This run uses the ASAP7 PDK with modified .lib files. The gates' delay, capacitance and power values were changed, so the results differ from those of the original ASAP7. The other PDK files (.lef, .gds, wire RC) are unchanged.

`src/rtl/arbiter_types.sv`:
```
// Shared types for the I/D cache memory-port arbiter: FSM states and grant side.
package arbiter_types;

  typedef enum logic [1:0] {
    IDLE    = 2'd0,
    SERVE_I = 2'd1,
    SERVE_D = 2'd2,
    RELEASE = 2'd3
  } arb_state_t;

  typedef enum logic {
    GRANT_I = 1'b0,
    GRANT_D = 1'b1
  } grant_t;

endpackage

```
`src/rtl/cache_arbiter.sv`:
```
// Arbitrates the I-cache and D-cache onto one memory port, alternating on ties.
// The address, write data and direction are latched at grant so that the memory side never follows the requestor inputs.
module cache_arbiter
  import arbiter_types::*;
#(
  parameter int LINE_W = 256,
  parameter int ADDR_W = 32
) (
  input  logic              clk,
  input  logic              reset,
  input  logic              i_read,
  input  logic [ADDR_W-1:0] i_addr,
  output logic [LINE_W-1:0] i_rdata,
  output logic              i_resp,
  input  logic              d_read,
  input  logic              d_write,
  input  logic [ADDR_W-1:0] d_addr,
  input  logic [LINE_W-1:0] d_wdata,
  output logic [LINE_W-1:0] d_rdata,
  output logic              d_resp,
  output logic              mem_read,
  output logic              mem_write,
  output logic [ADDR_W-1:0] mem_addr,
  output logic [LINE_W-1:0] mem_wdata,
  input  logic [LINE_W-1:0] mem_rdata,
  input  logic              mem_resp
);

  arb_state_t        state, state_next;
  grant_t            last_grant;
  logic [ADDR_W-1:0] addr_q;
  logic [LINE_W-1:0] wdata_q;
  logic              write_q;
  logic              load_i, load_d, d_pend;

  assign d_pend = d_read | d_write;

  always_comb begin
    state_next = state;
    load_i     = 1'b0;
    load_d     = 1'b0;
    case (state)
      // D wins when I is idle, or on a tie when I was served last.
      IDLE: begin
        if (d_pend && (!i_read || last_grant == GRANT_I)) begin
          state_next = SERVE_D;
          load_d     = 1'b1;
        end else if (i_read) begin
          state_next = SERVE_I;
          load_i     = 1'b1;
        end
      end
      SERVE_I, SERVE_D: if (mem_resp) state_next = RELEASE;
      RELEASE:          state_next = IDLE;
      default:          state_next = IDLE;
    endcase
  end

  always_ff @(posedge clk) begin
    if (reset) begin
      state      <= IDLE;
      last_grant <= GRANT_I;
      addr_q     <= '0;
      wdata_q    <= '0;
      write_q    <= 1'b0;
    end else begin
      state <= state_next;
      if (load_d) begin
        addr_q  <= d_addr;
        wdata_q <= d_wdata;
        write_q <= d_write;
      end else if (load_i) begin
        addr_q  <= i_addr;
        wdata_q <= '0;
        write_q <= 1'b0;
      end
      if (mem_resp && (state == SERVE_I || state == SERVE_D))
        last_grant <= (state == SERVE_D) ? GRANT_D : GRANT_I;
    end
  end

  // A resp coincident with reset belongs to an abandoned transaction.
  assign mem_read  = (state == SERVE_I) || (state == SERVE_D && !write_q);
  assign mem_write = (state == SERVE_D) && write_q;
  assign mem_addr  = addr_q;
  assign mem_wdata = wdata_q;
  assign i_resp    = (state == SERVE_I) && mem_resp && !reset;
  assign d_resp    = (state == SERVE_D) && mem_resp && !reset;
  assign i_rdata   = mem_rdata;
  assign d_rdata   = mem_rdata;

endmodule

```
`config.mk`:
```
export PLATFORM = asap7
export DESIGN_NAME = cache_arbiter
export DESIGN_NICKNAME = d
export VERILOG_FILES = /design/src/rtl/arbiter_types.sv /design/src/rtl/cache_arbiter.sv
export SDC_FILE = /design/constraint.sdc
export NUM_CORES = 1
export LEC_CHECK = 0
export ABC_AREA = 1
export BC_NLDM_LIB_FILES = /design/modified/asap7sc7p5t_AO_RVT_FF_nldm_211120.lib /design/modified/asap7sc7p5t_INVBUF_RVT_FF_nldm_220122.lib /design/modified/asap7sc7p5t_OA_RVT_FF_nldm_211120.lib /design/modified/asap7sc7p5t_SIMPLE_RVT_FF_nldm_211120.lib /design/modified/asap7sc7p5t_SEQ_RVT_FF_nldm_220123.lib
export BUFFER_PORTS_ARGS = -buffer_cell BUFx2_ASAP7_75t_R
export CAP_MARGIN = 20
export CORE_AREA = 3 3 44.7 44.9
export CORNER = BC
export CTS_BUF_LIST = BUFx8_ASAP7_75t_R
export DETAILED_ROUTE_END_ITERATION = 16
export DIE_AREA = 0 0 47.7 47.9
export PLACE_DENSITY = 0.52
export SYNTH_ARGS = -nofsm -noshare
export SYNTH_HDL_FRONTEND = slang
export SYNTH_SLANG_ARGS = --single-unit
```
`constraint.sdc`:
```
# times in ps, capacitances in fF
create_clock -name clk -period 125 [get_ports clk]
set_input_delay 25 -clock clk [delete_from_list [all_inputs] [get_ports clk]]
set_output_delay 25 -clock clk [all_outputs]
set_load 1 [all_outputs]
```
`asap7_excerpts/config.mk`:
```
# From asap7/config.mk (excerpt)
# The design's config.mk overrides what is set with ?=.
export DONT_USE_CELLS          = *x1p*_ASAP7* *xp*_ASAP7*
export DONT_USE_CELLS          += SDF* ICG*
export IO_PLACER_H             ?= M4
export IO_PLACER_V             ?= M5
export MIN_ROUTING_LAYER       ?= M2
export MIN_CLK_ROUTING_LAYER   ?= M4
export MAX_ROUTING_LAYER       ?= M7
```
`asap7_excerpts/tech.lef`:
```
# From asap7/lef/asap7_tech_1x_201209.lef (excerpt)
LAYER M1
  TYPE ROUTING ;
  DIRECTION VERTICAL ;
  PITCH 0.036 ;
  WIDTH 0.018 ;
END M1
LAYER M2
  TYPE ROUTING ;
  DIRECTION HORIZONTAL ;
  WIDTH 0.018 ;
  PITCH 0.045 0.036 ;
END M2
LAYER M3
  TYPE ROUTING ;
  DIRECTION VERTICAL ;
  PITCH 0.036 ;
  WIDTH 0.018 ;
END M3
LAYER M4
  TYPE ROUTING ;
  DIRECTION HORIZONTAL ;
  PITCH 0.048 ;
  WIDTH 0.024 ;
END M4
LAYER M5
  TYPE ROUTING ;
  DIRECTION VERTICAL ;
  PITCH 0.048 ;
  WIDTH 0.024 ;
END M5
LAYER M6
  TYPE ROUTING ;
  DIRECTION HORIZONTAL ;
  PITCH 0.064 ;
  WIDTH 0.032 ;
END M6
LAYER M7
  TYPE ROUTING ;
  DIRECTION VERTICAL ;
  PITCH 0.064 ;
  WIDTH 0.032 ;
  TYPE ROUTING ;
  DIRECTION VERTICAL ;
END M7
# From asap7/lef/asap7sc7p5t_28_R_1x_220121a.lef (excerpt)
SITE asap7sc7p5t
  CLASS CORE ;
  SIZE 0.054 BY 0.270 ;
END asap7sc7p5t
```
`asap7_excerpts/setRC.tcl`:
```
# From asap7/setRC.tcl (excerpt)
# Resistance in kohm and capacitance in fF, per um of wire. Final timing uses extracted values instead.
set_layer_rc -layer M2 -resistance 4.62311E-02 -capacitance 1.84542E-01
set_layer_rc -layer M3 -resistance 3.63251E-02 -capacitance 1.53955E-01
set_layer_rc -layer M4 -resistance 2.03083E-02 -capacitance 1.89434E-01
set_layer_rc -layer M5 -resistance 1.93005E-02 -capacitance 1.71593E-01
set_layer_rc -layer M6 -resistance 1.18619E-02 -capacitance 1.76146E-01
set_layer_rc -layer M7 -resistance 1.25311E-02 -capacitance 1.47030E-01
set_wire_rc -signal -resistance 3.23151E-02 -capacitance 1.73323E-01
set_wire_rc -clock -resistance 5.13971E-02 -capacitance 1.44549E-01
```
`asap7_excerpts/modified/cells.lib`:
```
/* Modified .lib (not the original ASAP7 values) */
/* Excerpt of the modified library that the flow read. It holds, for a selection of cell families,
   the type with the most total area after synthesis of the first run. It also covers part of the
   worst setup path after layout of the first run. Delay tables are given for some arcs of that
   path, cut to the rows and columns near its slews and loads. Further tables are examples, with
   their first few index points only. Units and nominal conditions, the same in each file, are given
   once. Other cells, attributes and tables are omitted. */
/* /design/modified/asap7sc7p5t_AO_RVT_FF_nldm_211120.lib (modified) */
library (asap7sc7p5t_AO_RVT_FF_nldm_211120) {
  delay_model : table_lookup;
  capacitive_load_unit (1,ff);
  leakage_power_unit : "1pW";
  time_unit : "1ps";
  voltage_unit : "1V";
  input_threshold_pct_fall : 50;
  input_threshold_pct_rise : 50;
  nom_voltage : 0.77;
  output_threshold_pct_fall : 50;
  output_threshold_pct_rise : 50;
  slew_lower_threshold_pct_fall : 10;
  slew_lower_threshold_pct_rise : 10;
  slew_upper_threshold_pct_fall : 90;
  slew_upper_threshold_pct_rise : 90;
  lu_table_template (delay_template_7x7_x1) {
    variable_1 : input_net_transition;
    variable_2 : total_output_net_capacitance;
  }
  cell (AOI21x1_ASAP7_75t_R) {
    area : 0.11664;
    leakage_power () {
      value : 103.415;
    }
    pin (Y) {
      direction : output;
      function : "(!A1 * !B) + (!A2 * !B)";
      max_capacitance : 23.04;
      timing () {
        related_pin : "A1";
        timing_sense : negative_unate;
        timing_type : combinational;
        cell_rise (delay_template_7x7_x1) {
          index_1 ("5, 10");
          index_2 ("0.36, 0.72, 1.44");
          values ( \
            "5.43101, 6.37398, 8.17066", \
            "6.2866, 7.33489, 9.1627" \
          );
        }
      }
    }
    pin (A1) {
      direction : input;
      capacitance : 1.02903;
      rise_capacitance : 1.01532;
      fall_capacitance : 1.02903;
    }
    pin (A2) {
      direction : input;
      capacitance : 0.904509;
      rise_capacitance : 0.903737;
      fall_capacitance : 0.904509;
    }
    pin (B) {
      direction : input;
      capacitance : 1.03054;
      rise_capacitance : 1.03054;
      fall_capacitance : 1.02848;
    }
  }
}
/* /design/modified/asap7sc7p5t_INVBUF_RVT_FF_nldm_220122.lib (modified) */
library (asap7sc7p5t_INVBUF_RVT_FF_nldm_211120) {
  lu_table_template (delay_template_7x7_x1) {
    variable_1 : input_net_transition;
    variable_2 : total_output_net_capacitance;
  }
  power_lut_template (power_template_7x7_x1) {
    variable_1 : input_transition_time;
    variable_2 : total_output_net_capacitance;
  }
  cell (BUFx2_ASAP7_75t_R) {
    area : 0.0729;
    leakage_power () {
      value : 95.6765;
    }
    pin (Y) {
      direction : output;
      function : "A";
      max_capacitance : 92.16;
    }
    pin (A) {
      direction : input;
      capacitance : 0.582812;
      rise_capacitance : 0.582812;
      fall_capacitance : 0.582473;
    }
  }
  cell (BUFx3_ASAP7_75t_R) {
    area : 0.08748;
    pin (Y) {
      direction : output;
      function : "A";
      max_capacitance : 92.16;
      timing () {
        related_pin : "A";
        timing_sense : positive_unate;
        timing_type : combinational;
        cell_rise (delay_template_7x7_x1) {
          index_1 ("5, 10, 20, 40, 80");
          index_2 ("1.44, 2.88, 5.76");
          values ( \
            "7.88739, 9.02408, 10.9946", \
            "8.9269, 10.0488, 12.0118", \
            "10.7613, 11.8966, 13.8682", \
            "13.19, 14.3674, 16.3611", \
            "16.3268, 17.5834, 19.6309" \
          );
        }
      }
    }
    pin (A) {
      direction : input;
      capacitance : 0.700448;
      rise_capacitance : 0.7003;
      fall_capacitance : 0.700448;
    }
  }
  cell (INVx1_ASAP7_75t_R) {
    area : 0.04374;
    leakage_power () {
      value : 46.9673;
    }
    pin (Y) {
      direction : output;
      function : "!A";
      max_capacitance : 46.08;
      internal_power () {
        related_pin : "A";
        rise_power (power_template_7x7_x1) {
          index_1 ("5, 10");
          index_2 ("0.72, 1.44, 2.88");
          values ( \
            "0.170164, 0.175253, 0.179429", \
            "0.163839, 0.166902, 0.170002" \
          );
        }
      }
    }
    pin (A) {
      direction : input;
      capacitance : 0.711065;
      rise_capacitance : 0.711025;
      fall_capacitance : 0.711065;
    }
  }
  cell (INVx3_ASAP7_75t_R) {
    area : 0.0729;
    pin (Y) {
      direction : output;
      function : "!A";
      max_capacitance : 92.16;
      timing () {
        related_pin : "A";
        timing_sense : negative_unate;
        timing_type : combinational;
        cell_fall (delay_template_7x7_x1) {
          index_1 ("5, 10, 20");
          index_2 ("2.88, 5.76");
          values ( \
            "3.76489, 5.41144", \
            "4.72569, 6.56923", \
            "6.01303, 8.44566" \
          );
        }
      }
    }
    pin (A) {
      direction : input;
      capacitance : 2.03783;
      rise_capacitance : 2.03702;
      fall_capacitance : 2.03783;
    }
  }
}
/* /design/modified/asap7sc7p5t_OA_RVT_FF_nldm_211120.lib (modified) */
library (asap7sc7p5t_OA_RVT_FF_nldm_211120) {
  lu_table_template (delay_template_7x7_x1) {
    variable_1 : input_net_transition;
    variable_2 : total_output_net_capacitance;
  }
  cell (OAI21x1_ASAP7_75t_R) {
    area : 0.11664;
    leakage_power () {
      value : 77.8384;
    }
    pin (Y) {
      direction : output;
      function : "(!A1 * !A2) + (!B)";
      max_capacitance : 46.08;
      timing () {
        related_pin : "A1";
        timing_sense : negative_unate;
        timing_type : combinational;
        cell_rise (delay_template_7x7_x1) {
          index_1 ("5, 10, 20");
          index_2 ("0.72, 1.44");
          values ( \
            "5.56559, 6.96423", \
            "6.66455, 8.04124", \
            "8.49859, 10.2014" \
          );
        }
      }
    }
    pin (A1) {
      direction : input;
      capacitance : 1.06572;
      rise_capacitance : 1.06572;
      fall_capacitance : 1.05343;
    }
    pin (A2) {
      direction : input;
      capacitance : 0.927871;
      rise_capacitance : 0.926745;
      fall_capacitance : 0.927871;
    }
    pin (B) {
      direction : input;
      capacitance : 1.18585;
      rise_capacitance : 1.18531;
      fall_capacitance : 1.18585;
    }
  }
}
/* /design/modified/asap7sc7p5t_SIMPLE_RVT_FF_nldm_211120.lib (modified) */
library (asap7sc7p5t_SIMPLE_RVT_FF_nldm_250407) {
  lu_table_template (delay_template_7x7) {
    variable_1 : input_net_transition;
    variable_2 : total_output_net_capacitance;
  }
  power_lut_template (power_template_7x7) {
    variable_1 : input_transition_time;
    variable_2 : total_output_net_capacitance;
  }
  cell (AND2x2_ASAP7_75t_R) {
    area : 0.08748;
    cell_leakage_power : 99.6146;
    leakage_power () {
      value : 99.6146;
    }
    pin (Y) {
      direction : output;
      function : "(A * B)";
      max_capacitance : 92.16;
    }
    pin (A) {
      direction : input;
      capacitance : 0.51463;
      rise_capacitance : 0.51463;
      fall_capacitance : 0.504355;
    }
    pin (B) {
      direction : input;
      capacitance : 0.52508;
      rise_capacitance : 0.524286;
      fall_capacitance : 0.52508;
    }
  }
  cell (AND3x1_ASAP7_75t_R) {
    area : 0.08748;
    pin (Y) {
      direction : output;
      function : "(A * B * C)";
      max_capacitance : 46.08;
      timing () {
        related_pin : "B";
        timing_sense : positive_unate;
        timing_type : combinational;
        cell_rise (delay_template_7x7) {
          index_1 ("5, 10");
          index_2 ("0.72, 1.44");
          values ( \
            "16.7725, 19.377", \
            "17.7186, 20.3156" \
          );
        }
      }
    }
    pin (A) {
      direction : input;
      capacitance : 0.594523;
      rise_capacitance : 0.593704;
      fall_capacitance : 0.594523;
    }
    pin (B) {
      direction : input;
      capacitance : 0.557327;
      rise_capacitance : 0.557327;
      fall_capacitance : 0.547161;
    }
    pin (C) {
      direction : input;
      capacitance : 0.587329;
      rise_capacitance : 0.587329;
      fall_capacitance : 0.576465;
    }
  }
  cell (NAND2x1_ASAP7_75t_R) {
    area : 0.08748;
    cell_leakage_power : 124.869;
    leakage_power () {
      value : 124.869;
    }
    pin (Y) {
      direction : output;
      function : "(!A) + (!B)";
      max_capacitance : 46.08;
      timing () {
        related_pin : "A";
        timing_sense : negative_unate;
        timing_type : combinational;
        cell_rise (delay_template_7x7) {
          index_1 ("5, 10, 20");
          index_2 ("0.72, 1.44, 2.88");
          values ( \
            "7.98759, 10.0499, 14.0588", \
            "9.6758, 11.7504, 15.7866", \
            "12.6631, 15.1316, 19.3269" \
          );
        }
      }
    }
    pin (A) {
      direction : input;
      capacitance : 1.04661;
      rise_capacitance : 1.04661;
      fall_capacitance : 1.01395;
    }
    pin (B) {
      direction : input;
      capacitance : 1.04813;
      rise_capacitance : 1.04657;
      fall_capacitance : 1.04813;
    }
  }
  cell (NOR2x2_ASAP7_75t_R) {
    area : 0.1458;
    pin (Y) {
      direction : output;
      function : "(!A * !B)";
      max_capacitance : 92.16;
      timing () {
        related_pin : "A";
        timing_sense : negative_unate;
        timing_type : combinational;
        cell_rise (delay_template_7x7) {
          index_1 ("5, 10, 20");
          index_2 ("2.88, 5.76");
          values ( \
            "6.13053, 8.76603", \
            "7.01876, 9.67029", \
            "8.37907, 11.3217" \
          );
        }
      }
    }
    pin (A) {
      direction : input;
      capacitance : 2.55106;
      rise_capacitance : 2.46692;
      fall_capacitance : 2.55106;
    }
    pin (B) {
      direction : input;
      capacitance : 2.69416;
      rise_capacitance : 2.69416;
      fall_capacitance : 2.68906;
    }
  }
  cell (NOR3x1_ASAP7_75t_R) {
    area : 0.16038;
    cell_leakage_power : 68.8511;
    leakage_power () {
      value : 68.8511;
    }
    pin (Y) {
      direction : output;
      function : "(!A * !B * !C)";
      max_capacitance : 46.08;
      internal_power () {
        related_pin : "C";
        rise_power (power_template_7x7) {
          index_1 ("5, 10, 20");
          index_2 ("0.72, 1.44, 2.88");
          values ( \
            "2.61968, 2.62804, 2.63198", \
            "2.59978, 2.6099, 2.6204", \
            "2.58454, 2.59195, 2.60021" \
          );
        }
      }
    }
    pin (A) {
      direction : input;
      capacitance : 1.73663;
      rise_capacitance : 1.73663;
      fall_capacitance : 1.73093;
    }
    pin (B) {
      direction : input;
      capacitance : 1.68975;
      rise_capacitance : 1.63014;
      fall_capacitance : 1.68975;
    }
    pin (C) {
      direction : input;
      capacitance : 1.64221;
      rise_capacitance : 1.57611;
      fall_capacitance : 1.64221;
    }
  }
}
/* /design/modified/asap7sc7p5t_SEQ_RVT_FF_nldm_220123.lib (modified) */
library (asap7sc7p5t_SEQ_RVT_FF_nldm_220123) {
  lu_table_template (delay_template_7x7) {
    variable_1 : input_net_transition;
    variable_2 : total_output_net_capacitance;
  }
  power_lut_template (passive_power_template_7x1) {
    variable_1 : input_transition_time;
  }
  cell (DFFHQNx1_ASAP7_75t_R) {
    area : 0.2916;
    leakage_power () {
      value : 239.61;
    }
    pin (QN) {
      direction : output;
      function : "IQN";
      max_capacitance : 46.08;
      timing () {
        related_pin : "CLK";
        timing_sense : non_unate;
        timing_type : rising_edge;
        cell_rise (delay_template_7x7) {
          index_1 ("5, 10");
          index_2 ("0.72, 1.44, 2.88");
          values ( \
            "35.4426, 38.9405, 44.6595", \
            "37.0942, 40.5503, 46.2758" \
          );
        }
      }
    }
    pin (CLK) {
      direction : input;
      capacitance : 0.647292;
      rise_capacitance : 0.641637;
      fall_capacitance : 0.647292;
      internal_power () {
        when : "(!D * !QN)";
        fall_power (passive_power_template_7x1) {
          index_1 ("5, 10, 20");
          values ( \
            "0.832129, 0.825412, 0.819434" \
          );
        }
      }
    }
    pin (D) {
      direction : input;
      capacitance : 0.770474;
      rise_capacitance : 0.770474;
      fall_capacitance : 0.767877;
    }
    ff (IQN,IQNN) {
      clocked_on : "CLK";
      next_state : "!D";
    }
  }
}
```
The following results are with the modified .lib, not the original.
Word-level counts from Yosys, hierarchy flattened
Index checks and enable logic that the tools add are counted.
{ "classes": {"n_eq_ne": 5, "muxes": 16, "bitwise_logic": 2, "n_reduce_logical": 18} }
{ "op_table": {"columns": ["op", "count"], "rows": [
  ["2-to-1 mux 256 bit", 2],
  ["2-to-1 mux 32 bit", 2],
  ["logical AND 1 bit", 8],
  ["2-to-1 mux 1 bit", 8],
  ["2-to-1 mux 2 bit", 3],
  ["case mux 2 bit (3 select lines)", 1],
  ["equality test 2 bit (second input constant)", 2],
  ["logical NOT 1 bit", 3],
  ["logical OR 1 bit", 3],
  ["inequality test 3 bit (second input constant)", 1],
  ["equality test 2 x 1 -> 1 bit (second input constant)", 1],
  ["logical NOT 2 bit", 1],
  ["inequality test 2 bit (second input constant)", 1],
  ["AND reduction 2 bit", 1],
  ["nonzero test 2 bit", 1],
  ["OR reduction 2 bit", 1],
  ["NOT 1 bit", 1],
  ["OR 1 bit", 1]
]} }
{ "word_totals": {"regBits": 292, "out_inout_bits": 804, "wordCells": 46} }

Logic depth before layout (Yosys ltp)
Gate-level depths: netlist of the first run.
{ "depth": {"ltp_word": 7, "ltp_mapped": 10, "mapped_depth_nobuf": 7} }

Worst setup path after synthesis of the first run
OpenSTA, ideal clock, no wires.
{ "synth_timing": {"path_kind": "reg-to-reg", "from": "register state[0]", "to": "register addr_q[23] (netlist: mem_addr[23])", "t_arrival_ps": 125.2, "t_required_ps": 109.3, "slack_ps": -15.9, "path_stages_with_launch": 10, "n_path_buf": 3, "synth_period_minus_slack_ps": 140.9, "path_cell_list": "DFFHQNx1 > BUFx2 > NAND2x2 > INVx1 > OAI21x1 > BUFx3 > BUFx2 > AOI21x1 > OAI21x1 > INVx1"} }
{ "synth_between": {"elab_chain_cells": 3, "word_cells_on_any_way": 5} }
{ "synth_lines": {"columns": ["item", "line", "text"], "rows": [
  ["start: declaration", "cache_arbiter.sv:29", "arb_state_t state, state_next;"],
  ["start signal: assignment", "cache_arbiter.sv:67", "state <= state_next;"],
  ["logical NOT 2 bit *", "cache_arbiter.sv:42", "case (state)"],
  ["2-to-1 mux 1 bit", "cache_arbiter.sv:42", null],
  ["2-to-1 mux 32 bit / nonzero test 2 bit (equally long branches)", null, null],
  ["end signal: assignment", "cache_arbiter.sv:69", "addr_q <= d_addr;"],
  ["end signal: assignment", "cache_arbiter.sv:73", "addr_q <= i_addr;"],
  ["end: declaration", "cache_arbiter.sv:31", "logic [ADDR_W-1:0] addr_q;"]
]} }
Mark *: on every way between the ends. The rest lies on a longest branch, timed or not.
A chain may end at the register's enable or synchronous reset.

Worst setup path after layout of the first run
{ "layout_timing": {"from": "register state[1]", "to": "output port i_resp"} }
{ "layout_between": {"elab_chain_cells": 3} }
{ "layout_lines": {"columns": ["item", "line", "text"], "rows": [
  ["equality test 2 x 1 -> 1 bit", "cache_arbiter.sv:87", "assign i_resp = (state == SERVE_I) && mem_resp && !reset;"],
  ["logical AND 1 bit (2 in series)", "cache_arbiter.sv:87", null],
  ["end: declaration", "cache_arbiter.sv:14", "output logic i_resp,"]
]} }
Every way passes these cells.

The excerpt's cells in the synthesized netlist of the first run
{ "synth_cells_by_type": {"columns": ["cell_type", "count", "total_area_um2"], "rows": [
  ["DFFHQNx1", 292, 85.147],
  ["INVx1", 1162, 50.826],
  ["NOR3x1", 288, 46.189],
  ["BUFx2", 614, 44.761],
  ["OAI21x1", 325, 37.908],
  ["NAND2x1", 260, 22.745],
  ["AOI21x1", 37, 4.316],
  ["BUFx3", 18, 1.575],
  ["AND2x2", 1, 0.087],
  ["AND3x1", 1, 0.087],
  ["INVx3", 1, 0.073],
  ["other types (5)", 32, 3.383],
  ["all cells", 3031, 297.097]
]} }

Cell delays on the worst setup path of the routed design of the first run
Loads are pin plus wire capacitance. Wire resistance can move a delay away from a plain table lookup.
{ "layout_path_start": {"path_kind": "reg-to-output", "launch_clk_at_ps": 44.3} }
{ "layout_path_arcs": {"columns": ["cell_type", "arc", "edge_in_out", "input_wire_delay_ps", "input_slew_ps", "fanout", "load_cap_fF", "arc_delay_ps"], "rows": [
  ["DFFHQNx1", "CLK to QN", "rise to rise", 0.0, 7.3, 2, 1.71, 40.7],
  ["BUFx3", "A to Y", "rise to rise", 0.2, 20.0, 2, 3.80, 12.3],
  ["INVx3", "A to Y", "rise to fall", 0.5, 8.0, 2, 3.42, 4.5],
  ["NOR2x2", "A to Y", "fall to rise", 0.3, 6.0, 4, 3.28, 6.5],
  ["AND3x1", "B to Y", "rise to rise", 0.5, 9.9, 1, 1.17, 19.3],
  ["BUFx3", "A to Y", "rise to rise", 0.1, 12.0, 1, 2.51, 9.9]
]} }
{ "layout_capture": {"t_arrival_ps": 139.8, "t_required_ps": 100.0, "slack_ps": -39.8} }

The following results are with the modified .lib, not the original.
==> impl_metrics.ini, run 1 <==
[route]
remaining_drc_errors = 0
wl_per_cell_um = 2.97
route.antenna.remaining_nets = 0
first_pass_iters = 4
vias = 26898
wl_um = 14300
via_per_inst = 5.60
drt_iter0_drc = 240

[clocking]
worstSkewPairLatency_ps = 45
clockBufferDepth = 3
cts_num_sinks = 292
clk_pin_slew_ps = 7
root_buffer = BUFx8
numCtsBuffers = 46
cts_tree = done
htreeDepth = 2

[floorplan]
start_util = 0.172
die_h_um = 47.9
die_area_um2 = 2280
pin_count = 1386
rows = 154
design.core.area_um2 = 1730
fp.dieW_um = 47.7

[logic_synthesis]
synthesis.nets = 3613
netlist_top_cells_area = DFFHQNx1, INVx1, NOR3x1, BUFx2, OAI21x1
synth_top_area_frac = 0.287
ys_warn_count = 1
synth_area_um2 = 297
synth_area_per_cell_um2 = 0.0980
yosysSeqAreaShare = 0.287
synth-seq-cells = 292
postSynthCellCount = 3031
ys_types = 16
yosysTopAreaCell = DFFHQNx1

[status]
violations = setup timing
outcome = finished with violations

[grt]
track_usage = 0.0717
gr-usage-m2 = 0.126
grt_use_m4 = 0.0745
grt_max_degree = 42
grt_first_pass_wirelength_um = 18900
grt_pass1_vias = 25541
grtUsagem3 = 0.111
overflow = 0
busiest_layer = M2

[power]
switching_share = 0.352
p_clk_frac = 0.116
ir_worst_vdd_v = 0.0191
leakagePower_nw = 395
seq_power_share = 0.181
p_comb_frac = 0.704
intPower_mw = 22.5
powerDensity_nw_per_um2 = 72700
switchingPower_mw = 12.3

[worst_setup_path]
critPathRequiredTime_ps = 100
crit_path_max_fanout = 4
crit_arrival_ps = 140
crit_type = flop to output pin
worstSetupEndpointType = output pin
timing.critical_path.from_type = flop
r2r_cells = 13

[sta]
final.setup_skew_ps = 2.33
grt_setup_unrepaired = yes
setup_ws_ps = -39.8
worst_slew_pin_slew_ps = 102
tns_ps = -8733
fmax_mhz = 6070
max-slew-margin-rel = 0.681
hold_viol_final = 0
fin_crit_sh = 1.32
final-setup-viol-count = 499
post-route-min-period_ps = 165
drv_slew = 0

[layout]
diodes = 0
postLayoutCellArea_um2 = 479
syn2layout_area_growth_pct = 61.2
fin_util = 0.277
nFillCells = 7567
final_nets = 4966
drive_above_1_share = 0.537

[worst_hold_path]
hold_class = input port to flop
whs_path_depth = 5

[placement]
numPortBuffers = 617
place_area_um2 = 326
place_congestion = 0.559
hpwl_um = 11500

[job]
maxCapViolations = 0
[worst max-delay path: stages (launching register included)]
cell and delay, ps:
DFFHQNx1 41, BUFx3 12, INVx3 5, NOR2x2 7, AND3x1 19, BUFx3 10
[worst paths after layout]
check / startpoint / to / slack (ps)
max: state[1] / i_resp / -40
min: d_wdata[144] / mem_wdata[144] / 6
max reg2reg: state[1] / mem_wdata[173] / -37
min reg2reg: mem_addr[12] / mem_addr[12] / 44
[routing by layer]
| metal | vias to the layer above | wire length [um] |
|---|---|---|
| M7 | - | 13 |
| M6 | 28 | 438 |
| M5 | 414 | 1240 |
| M4 | 898 | 2950 |
| M3 | 1481 | 5170 |
| M2 | 13484 | 4460 |
| M1 | 10593 | - |
[flip-flops by register name (all words and copies together), names as in the netlist]
| register | flops |
|---|---|
| last_grant | 1 |
| write_q | 1 |
| mem_wdata | 256 |
| state | 2 |
| mem_addr | 32 |
[layout by cell type, fill, tap and decap left out, types with 2 or more instances in the layout]
cell and instances:
INVx1 1172, BUFx2 1015, BUFx3 721, OAI21x1 325, DFFHQNx1 292, NAND2x2 254, NOR3x1 198, BUFx12f 107
BUFx6f 93, NOR3x2 90, BUFx8 47, AOI21x1 37, INVx2 15, BUFx4f 12, NOR2x1 9, NAND2x1 7
INVx3 5, INVx4 5, NOR2x2 3, BUFx16f 3, AO21x1 2, INVx5 2
[power by group through the flow]
stage	clock [mW]	combinational [mW]	sequential (mW)
after floorplan	0	10.3	6.37
after global placement	0	13.4	6.40
after detailed placement	0	13.4	6.40
after CTS	4.11	21.4	6.29
after global routing	4.26	25.4	6.32
final	4.03	24.5	6.29
[cell usage after synthesis]
| cell type | n |
|---|---|
| AO21x1 | 2 |
| BUFx2 | 614 |
| BUFx4f | 16 |
| OAI22x1 | 1 |
| NOR2x1 | 12 |
| DFFHQNx1 | 292 |
| OAI21x1 | 325 |
| NAND2x1 | 260 |
| INVx1 | 1162 |
| BUFx3 | 18 |
| INVx3 | 1 |
| NAND2x2 | 1 |
| AND3x1 | 1 |
| AOI21x1 | 37 |
| AND2x2 | 1 |
| NOR3x1 | 288 |
[area by class of cell]
| cell class | count | area, um^2 | share of cell area |
|---|---|---|---|
| flip-flops and latches | 292 | 85.1 | 0.178 |
| well taps | 386 | 11.3 | 0.0235 |
| repair buffers | 1953 | 181 | 0.379 |
| clock buffers | 46 | 8.05 | 0.0168 |
| clock inverters | 37 | 2.20 | 0.00460 |
| inverters | 1163 | 51.1 | 0.107 |
| multi-input cells | 928 | 140 | 0.292 |
[what timing repair did]
| item | CTS | global route |
|---|---|---|
| pin swaps | 41 | 109 |
| resized for setup | 779 | 271 |
| hold endpoints to repair | 290 | 0 |
| hold buffers | 690 | 0 |
| setup buffers | 281 | 189 |
| cloned | 34 | 6 |
| endpoints found under the setup margin | 583 | 583 |
[stage by stage]
stage                     total power [mW]  cells  worst slack, ps  hold slack [ps]
after floorplan                       16.7   3031            -9.50             28.6
after global placement                19.8   3559            -31.4             39.7
after detailed placement              19.8   3559            -33.6             40.0
after CTS                             31.8   4642            -48.3          0.00844
after global routing                  36.0   4805            -51.1             1.88
final                                 34.8   4805            -39.8             6.02
[logic make-up (layout without fill, tap and decap cells)]
logic type,count (synthesis),count (layout),synth area share
AND/OR/NAND/NOR,563,563,0.237
buffers and inverters,1811,3199,0.334
flip-flops,292,292,0.287
AO/OA/AOI/OAI,365,365,0.143
Note: power is estimated with default switching activity, not from simulation.
==> run 2, diff against run 1 <==
- CELL_PAD_IN_SITES_DETAIL_PLACEMENT: unset -> 0
- CELL_PAD_IN_SITES_GLOBAL_PLACEMENT: unset -> 2
- CORE_AREA: 3 3 44.7 44.9 -> 3 3 44.5 44.7
- DIE_AREA: 0 0 47.7 47.9 -> 0 0 47.5 47.7
- PLACE_DENSITY: 0.52 -> 0.76
The following results are with the modified .lib, not the original.
==> run 2 against run 1 <==
- the run still ends with setup timing unresolved
- critical path depth is the same
- flip-flop and latch count is the same
- via count shrank 7.1%
- utilization shrank 1.4 points
- routed wire length shrank 9.8%
- worst setup slack lost 3.0 ps
- combinational power shrank 11%
- cell count shrank 6.3%
- first-iteration DRC count shrank 9.2%
- design area shrank 6.0%
==> impl_metrics.ini, run 2 (synthesis gave the netlist of run 1 again) <==
[sta]
grt_setup_unrepaired = yes
final.setup_skew_ps = 5.68
fmax_mhz = 5960
fin_crit_sh = 1.34
hold_ws_ps = 5.17
worst_slew_pin_slew_ps = 136
post-route-min-period_ps = 168
drv_slew = 0
max-slew-margin-rel = 0.575
setup_ws_ps = -42.7
hold_viol_final = 0
final-setup-viol-count = 580

[route]
vias = 25001
via_per_inst = 5.56
remaining_drc_errors = 0
drt_iter0_drc = 218
first_pass_iters = 4
route.antenna.remaining_nets = 0
wl_um = 12900
wl_per_cell_um = 2.86

[worst_setup_path]
worstSetupEndpointType = output pin
crit_type = flop to output pin
worst_path_largest_cell_delay_ps = 40
critPathRequiredTime_ps = 100
reg2reg_from = state[0]
cp_common_cell = BUFx3
path_delay_family = flip-flops
crit_path_top_delay_cell = DFFHQNx1
timing.critical_path.from_type = flop
crit_chain = BUFx3, INVx2, NOR2x1, AND3x1, BUFx3
crit_arrival_ps = 143
critPathLaunch = state[1]
crit_buf_inv = 3
crit_path_max_fanout = 3

[grt]
track_usage = 0.0658
grt_pass1_vias = 23945
overflow = 0
grt_max_degree = 35
grt_first_pass_wirelength_um = 17300

[layout]
layout_commonest_cell = BUFx2
drive_above_1_share = 0.510
diodes = 0
nFillCells = 7709
final_cell_mix = BUFx2, INVx1, OAI21x1
largest_reg_flops = 256
final_nets = 4678
syn2layout_area_growth_pct = 51.5

[floorplan]
start_util = 0.173
die_h_um = 47.7
design.core.area_um2 = 1710
die_area_um2 = 2270
rows = 153
pin_count = 1386
fp.dieW_um = 47.5

[clocking]
numCtsBuffers = 44
cts_num_sinks = 292
root_buffer = BUFx8
clockBufferDepth = 3
htreeDepth = 2
cts_tree = done
clk_pin_slew_ps = 8
worstSkewPairLatency_ps = 49

[power]
ir_worst_vdd_v = 0.0196
leakagePower_nw = 356
powerDensity_nw_per_um2 = 70900

[worst_hold_path]
holdCritStartpoint = d_addr[24]
hold_class = input port to flop

[job]
maxCapViolations = 0

[status]
outcome = finished with violations
violations = setup timing

[placement]
place_congestion = 0.553
hpwl_um = 10600
numPortBuffers = 617
dp_worst_setup_slack_ps = -34.2
run 2: changes by cell type in the layout (fill, tap and decap cells not counted), sizes merged:
cell	delta
BUF	-287
INV	-15
run 2: area by class of cell:
cell class / count / area, um^2 / area share
multi-input combinational: 928 / 144 / 0.319
sequential: 292 / 85.1 / 0.189
clock inverter: 22 / 1.30 / 0.00288
tap: 383 / 11.2 / 0.0248
inverter: 1163 / 51.0 / 0.113
timing repair buffer: 1667 / 150 / 0.333
clock buffer: 45 / 7.87 / 0.0175
run 2: routing by layer:
metal | vias up | part of all wire | track usage | wire, um
M7 | - | 0.0036 | 0.00185 | 46
M6 | 38 | 0.025 | 0.0157 | 316
M5 | 375 | 0.089 | 0.0315 | 1140
M4 | 917 | 0.19 | 0.0644 | 2440
M3 | 1263 | 0.36 | 0.101 | 4590
M2 | 12435 | 0.34 | 0.123 | 4330
M1 | 9973 | - | - | -
run 2: path summary, 6_finish.rpt:
| check | slack (ps) | depth (start not counted) | end |
|---|---|---|---|
| worst max-delay path | -43 | 5 | i_resp |
| worst min-delay path | 5 | 5 | mem_addr[24] |
| worst min register to register | 43 | 3 | mem_addr[24] |
| worst max register to register | -38 | 13 | mem_wdata[237] |
run 2: stage by stage:
stage,utilization,std cells,cell area (um^2),TNS (ps),total power [mW]
after floorplan,-,3031,300,-2706,16.7
after global placement,0.190,3545,325,-7487,19.7
after detailed placement,0.190,3545,325,-7895,19.7
after CTS,0.252,4447,431,-14524,30.6
after global routing,0.263,4500,450,-15927,33.1
final,0.263,4500,450,-10351,31.9
run 2: repair_timing:
item,CTS,global route
hold buffers,742,38
setup endpoints to repair,583,583
setup buffers,60,49
gates cloned,36,6
gates resized for setup,486,268
pin swaps,38,102
hold endpoints to repair,292,20
run 2: worst reg2reg max path, stage delays in order (launching register included):
cell      delay, ps
DFFHQNx1         40
BUFx3            11
NAND2x2           6
INVx1             5
OAI21x1          10
BUFx6f           12
BUFx6f           10
BUFx12f           8
BUFx12f          18
BUFx12f           9
NAND2x2          11
INVx1             5
OAI21x1           6
INVx1             4
run 2: power breakdown:
part | internal [mW] | leakage (nW) | switching, mW
clock network | 2.13 | 8.59 | 1.67
registers | 5.96 | 75.4 | 0.339
logic | 12.1 | 272 | 9.73
